### src/rtl/rgb_pkg.sv
// Shared definitions for the RGBW word/bit converters (transmit and receive side).
package rgb_pkg;

    localparam int unsigned WORD_BITS_DFLT    = 32;
    // Empty-FIFO clocks before a stream reset (about 50 us at 96 MHz).
    localparam int unsigned STREAM_RESET_CLKS = 4800;
    localparam int unsigned IDLE_CNT_W_DFLT   = 13;

    typedef enum logic [1:0] {
        IDLE    = 2'd0,
        SHIFT   = 2'd1,
        RST_SYM = 2'd2
    } state_t;

endpackage

### src/rtl/rgb_gap_timer.sv
// Gap timer: counts enabled clocks, clears on demand, saturates at LIMIT-1
// and flags the terminal count while enabled there.
module rgb_gap_timer #(
    parameter int unsigned LIMIT = 4800,
    parameter int unsigned CNT_W = 13
) (
    input  logic             clk,
    input  logic             rst_n,
    input  logic             clr,
    input  logic             en,
    output logic [CNT_W-1:0] cnt,
    output logic             tc
);

    localparam logic [CNT_W-1:0] TERM = CNT_W'(LIMIT - 1);

    // Saturating up-counter; clear has priority over enable.
    always_ff @(posedge clk or negedge rst_n) begin
        if (!rst_n) begin
            cnt <= '0;
        end else if (clr) begin
            cnt <= '0;
        end else if (en && (cnt != TERM)) begin
            cnt <= cnt + CNT_W'(1);
        end
    end

    assign tc = en && (cnt == TERM);

endmodule

### src/rtl/rgbw_wrd2sbit.sv
// RGBW word-to-serial-bit converter: pops words from a FWFT FIFO and offers
// them MSB first, one bit symbol per handshake, inserting a stream-reset
// symbol after a programmed idle time following traffic.
// Optional feature macro: WRD2SBIT_WORD_CNT_EN (adds word_cnt output).
module rgbw_wrd2sbit
    import rgb_pkg::*;
#(
    parameter int unsigned WORD_BITS         = WORD_BITS_DFLT,
    parameter int unsigned IDLE_TIMEOUT_CLKS = STREAM_RESET_CLKS,
    parameter int unsigned CNT_W             = IDLE_CNT_W_DFLT
) (
    input  logic                 clk,
    input  logic                 rst_n,
    input  logic                 fifo_empty,
    input  logic [WORD_BITS-1:0] fifo_word,
    output logic                 fifo_rd,
    output logic                 out_valid,
    input  logic                 out_ready,
    output logic                 out_sbit_value,
    output logic                 out_stream_reset,
    output logic                 underrun
`ifdef WRD2SBIT_WORD_CNT_EN
    ,
    output logic [15:0]          word_cnt
`endif
);

    localparam int unsigned      BIT_W    = $clog2(WORD_BITS);
    localparam logic [BIT_W-1:0] LAST_IDX = BIT_W'(WORD_BITS - 1);

    state_t                 state;
    logic [WORD_BITS-1:0]   shift_q;
    logic [BIT_W-1:0]       bit_cnt;
    logic                   sent_any;
    logic                   run;
    logic [CNT_W-1:0]       idle_cnt;
    logic                   idle_tc;
    logic                   xfer;
    logic                   last_xfer;

    assign xfer      = out_valid && out_ready;
    assign last_xfer = (state == SHIFT) && xfer && (bit_cnt == '0);

    // run holds off popping until the first clock after reset release, so a
    // non-empty FIFO is never read while rst_n is low or just rising.
    assign fifo_rd = run && !fifo_empty && ((state == IDLE) || last_xfer);

    // Symbol outputs decode straight from the state and shift registers.
    assign out_valid        = (state != IDLE);
    assign out_sbit_value   = (state == SHIFT) && shift_q[WORD_BITS-1];
    assign out_stream_reset = (state == RST_SYM);

    rgb_gap_timer #(
        .LIMIT (IDLE_TIMEOUT_CLKS),
        .CNT_W (CNT_W)
    ) u_gap_timer (
        .clk   (clk),
        .rst_n (rst_n),
        .clr   (state != IDLE),
        .en    ((state == IDLE) && fifo_empty && sent_any),
        .cnt   (idle_cnt),
        .tc    (idle_tc)
    );

    // Main FSM: word load, bit shifting, stream-reset insertion, underrun flag.
    always_ff @(posedge clk or negedge rst_n) begin
        if (!rst_n) begin
            state    <= IDLE;
            shift_q  <= '0;
            bit_cnt  <= '0;
            sent_any <= 1'b0;
            run      <= 1'b0;
            underrun <= 1'b0;
        end else begin
            run <= 1'b1;
            case (state)
                IDLE: begin
                    if (fifo_rd) begin
                        shift_q <= fifo_word;
                        bit_cnt <= LAST_IDX;
                        state   <= SHIFT;
                        // A word after some empty clocks means a gap inside a frame.
                        if (idle_cnt != '0) underrun <= 1'b1;
                    end else if (idle_tc) begin
                        state <= RST_SYM;
                    end
                end
                SHIFT: begin
                    if (xfer) begin
                        if (bit_cnt != '0) begin
                            shift_q <= shift_q << 1;
                            bit_cnt <= bit_cnt - BIT_W'(1);
                        end else if (fifo_rd) begin
                            shift_q <= fifo_word;
                            bit_cnt <= LAST_IDX;
                        end else begin
                            shift_q  <= shift_q << 1;
                            state    <= IDLE;
                            sent_any <= 1'b1;
                        end
                    end
                end
                RST_SYM: begin
                    if (xfer) begin
                        sent_any <= 1'b0;
                        state    <= IDLE;
                    end
                end
                default: state <= IDLE;
            endcase
        end
    end

`ifdef WRD2SBIT_WORD_CNT_EN
    // Completed-word counter: saturates, cleared by each stream-reset transfer.
    always_ff @(posedge clk or negedge rst_n) begin
        if (!rst_n) begin
            word_cnt <= '0;
        end else if ((state == RST_SYM) && xfer) begin
            word_cnt <= '0;
        end else if (last_xfer && (word_cnt != 16'hFFFF)) begin
            word_cnt <= word_cnt + 16'd1;
        end
    end
`endif

endmodule

### config.mk
export PLATFORM = asap7
export DESIGN_NAME = rgbw_wrd2sbit
export DESIGN_NICKNAME = d
export VERILOG_FILES = /design/src/rtl/rgb_pkg.sv /design/src/rtl/rgb_gap_timer.sv /design/src/rtl/rgbw_wrd2sbit.sv
export SDC_FILE = /design/constraint.sdc
export NUM_CORES = 1
export LEC_CHECK = 0
export BUFFER_PORTS_ARGS = -buffer_cell BUFx2_ASAP7_75t_R
export CAP_MARGIN = 20
export CORE_ASPECT_RATIO = 1.1
export CORE_UTILIZATION = 45
export CORNER = BC
export CTS_CLUSTER_DIAMETER = 40
export DETAILED_ROUTE_END_ITERATION = 8
export PLACE_DENSITY_LB_ADDON = 0.05
export SLEW_MARGIN = 25
export SYNTH_ARGS = -nofsm -noshare
export SYNTH_HDL_FRONTEND = slang
export SYNTH_SLANG_ARGS = --single-unit
### constraint.sdc
# times in ps, capacitances in fF
create_clock -name clk -period 230 [get_ports clk]
set_input_delay 34.5 -clock clk [delete_from_list [all_inputs] [get_ports clk]]
set_output_delay 34.5 -clock clk [all_outputs]
set_load 1 [all_outputs]
==> results.py <==
metrics = {
    "global_routing": {
        "grt_usage_pct": 7.80,
        "grt_pass1_vias": 3114,
        "grt_pass1_wl_um": 1470,
        "grt_overflow_total": 0,
        "grt_max_degree": 56,
    },
    "timing": {
        "tightest_slew_ps": 81.5,
        "timing.fmax_mhz": 4460,
        "min_period_ps": 224,
        "setup_viol": 0,
        "slew_headroom_pct": 74.5,
        "rsz0062_at_grt": "yes",
        "fin_crit_sh_pct": 97.4,
        "finalHoldViolations": 0,
        "drv_slew": 0,
        "fin_worst_skew_ps": 4.80,
    },
    "clock_network": {
        "clock_tree.buffer_depth": 2,
        "htreeDepth": 2,
        "path_clk_slew_ps": 36,
        "numCtsBuffers": 5,
        "cts_tree": "done",
        "insertion_delay_ps": 44,
        "cts-root-buf": "BUFx2",
        "numClockSinks": 55,
    },
    "synth": {
        "synthAdderAreaFrac_pct": 0,
        "ys_seq_elements": 55,
        "synth_comb_area_leader": "compound AO/OA/AOI/OAI gates",
        "synthTopCellsByCount": "55 x DFFASRHQNx1, 41 x OAI21x1, 37 x OA211x2",
        "synth-simple-area-share_pct": 13.1,
        "yosysWarnings": 1,
        "synth.cell_area_um2": 44.4,
        "synth_top_area_share_pct": 46.9,
        "netlist_top_cells_area": "DFFASRHQNx1 47%, OAI21x1 11%, OA211x2 9.7%",
        "yosysTopAreaCell": "DFFASRHQNx1",
        "ys_types": 33,
        "synthXorXnorAreaFrac_pct": 1.08,
        "synth_seq_area_share_pct": 46.9,
        "yosys_most_used_dff": "DFFASRHQNx1",
        "synthArstFlopShare_pct": 100,
        "synth_most_common_cell": "DFFASRHQNx1",
        "synthCells": 287,
        "synth-compound-area-share_pct": 33.4,
        "syn_area_per_cell_um2": 0.155,
    },
    "placed_design": {
        "dp_hpwl_um": 611,
        "dpl_cell_area_um2": 52.6,
        "gp_congestion": 0.528,
        "io_buffers": 40,
        "dp_cells": 460,
    },
    "detailed_routing": {
        "viasPerCell": 6.81,
        "wl_m2_um": 332,
        "wl_m4_um": 49,
        "wl_m3_um": 464,
        "antenna_left": 0,
        "post_drt_wl_per_cell_um": 1.82,
        "route.vias.total": 3254,
        "totalWireLength_um": 871,
        "drc_errors": 0,
        "drt-initial-drc-count": 104,
        "dr.pass1.iters": 3,
    },
    "floorplanning": {
        "fp.coreArea_um2": 96.4,
        "num_rows": 38,
        "initial_core_util_pct": 46.1,
        "die_h_um": 12.4,
        "die_w_um": 11.5,
        "dieArea_um2": 142,
        "boundaryPins": 41,
    },
    "power": {
        "peakVddDrop_uv": 6730,
        "p_per_area_nw_per_um2": 23300,
        "leakage_nw": 29.9,
        "power_mw": 1.27,
    },
    "critical_path": {
        "r2r_slack_ps": 7,
        "crit_start": "state[0]",
        "required_ps": 196,
        "worstSetupPathType": "reg2out",
        "r2r_start": "state[0]",
        "critPathMaxFanout": 4,
        "critPathArrivalTime_ps": 189,
        "crit_path_end_kind": "output port",
        "rr_worst_depth": 7,
        "cp-start-kind": "register",
        "rr_endpoint": "u_gap_timer.cnt[11]",
    },
    "finish": {
        "drive_above_1_share_pct": 35.8,
        "n_fill_cell": 540,
        "final_cells": 478,
        "fin_util_pct": 56.7,
        "diodes": 0,
        "layout.nets": 437,
        "area_delta_synth_final_pct": 23.0,
        "final_cell_area_um2": 54.6,
    },
    "min_path": {
        "min_to": "shift_q[0]",
        "hold_path_depth": 3,
        "min_from": "fifo_word[0]",
        "min_path_type": "in2reg",
    },
    "run_status": {
        "status": "finished, final reports clean",
    },
    "flow_run": {
        "drv_cap": 0,
    },
}
[layout by cell type, fill, tap and decap left out, types with 4 or more instances in the layout]
cell and instances:
BUFx3 27, AO21x1 6, BUFx6f 4, AND4x1 5, OA211x2 37, NOR2x1 8
INVx1 16, NAND2x1 5, AND3x1 12, DFFASRHQNx1 55, AND2x2 6, OAI21x1 41
OR3x1 8, AOI21x1 34, BUFx2 46, OA21x2 4, TIEHIx1 56
[flip-flops by register name (all words and copies together), names as in the netlist]
name             cells
bit_cnt              5
run                  1
sent_any             1
shift_q             32
state                2
u_gap_timer.cnt     13
underrun             1
[final cells by class]
class                   instances  area [µm²]  share of cell area [%]
inverters                      18       0.816                    1.49
repair buffers                 73        6.17                    11.3
clock buffers                   6       0.437                   0.800
tie cells                      56        2.45                    4.48
well taps                      76        2.22                    4.06
clock inverters                 2       0.146                   0.267
multi-input cells             192        21.6                    39.5
flip-flops and latches         55        20.8                    38.2
[cells by family after synthesis]
group           after synthesis
xor+xnor                      3
flops                        55
other cells                   1
simple gates                 61
buf+inv                      39
compound gates              128
[stage by stage]
| step | setup WS, ps | setup TNS [ps] | hold WS [ps] |
|---|---|---|---|
| 5_1_grt | -2.50 | -2.50 | 6.31 |
| 4_1_cts | 1.65 | 0 | 2.66 |
| 6_report | 6.02 | 0 | 9.31 |
| 2_1_floorplan | 1.05 | 0 | 17.6 |
| 3_5_place_dp | 13.7 | 0 | 37.7 |
| 3_3_place_gp | 15.1 | 0 | 37.3 |
[power breakdown]
group | leakage, nW | switching (mW) | internal [mW]
Combinational | 23.1 | 0.287 | 0.276
Clock | 0.359 | 0.116 | 0.0407
Sequential | 6.48 | 0.0852 | 0.469
Total | 29.9 | 0.488 | 0.785
[layer usage]
layer  share of wire, %  global-route usage (%)
M6                    0                       0
M3                   53                    17.0
M4                  5.6                    1.80
M2                   38                    17.0
M5                  2.9                    2.10
M7                    0                       0
[worst max path at each step]
stage	end	slack [ps]
floorplan	u_gap_timer.cnt[11]	1
global placement	u_gap_timer.cnt[11]	15
detailed placement	shift_q[30]	14
CTS	fifo_rd	2
global route	fifo_rd	-2
finish	fifo_rd	6
[critical path, stage by stage (launching register included)]
cell and delay [ps]:
DFFASRHQNx1 56, OA21x2 23, AND5x2 33, AOI21x1 11, INVx1 9, BUFx3 13
[repair_timing]
| action | 4_1_cts | 5_1_grt |
|---|---|---|
| endpoints found under the hold margin | 0 | 12 |
| endpoints found under the setup margin | 2 | 2 |
| hold buffers | 0 | 1 |
| pin swaps | 0 | 2 |
| resized for setup | 4 | 7 |
| setup buffers | 5 | 3 |
| gates cloned | 1 | 0 |
(Power assumes the default switching activity.)
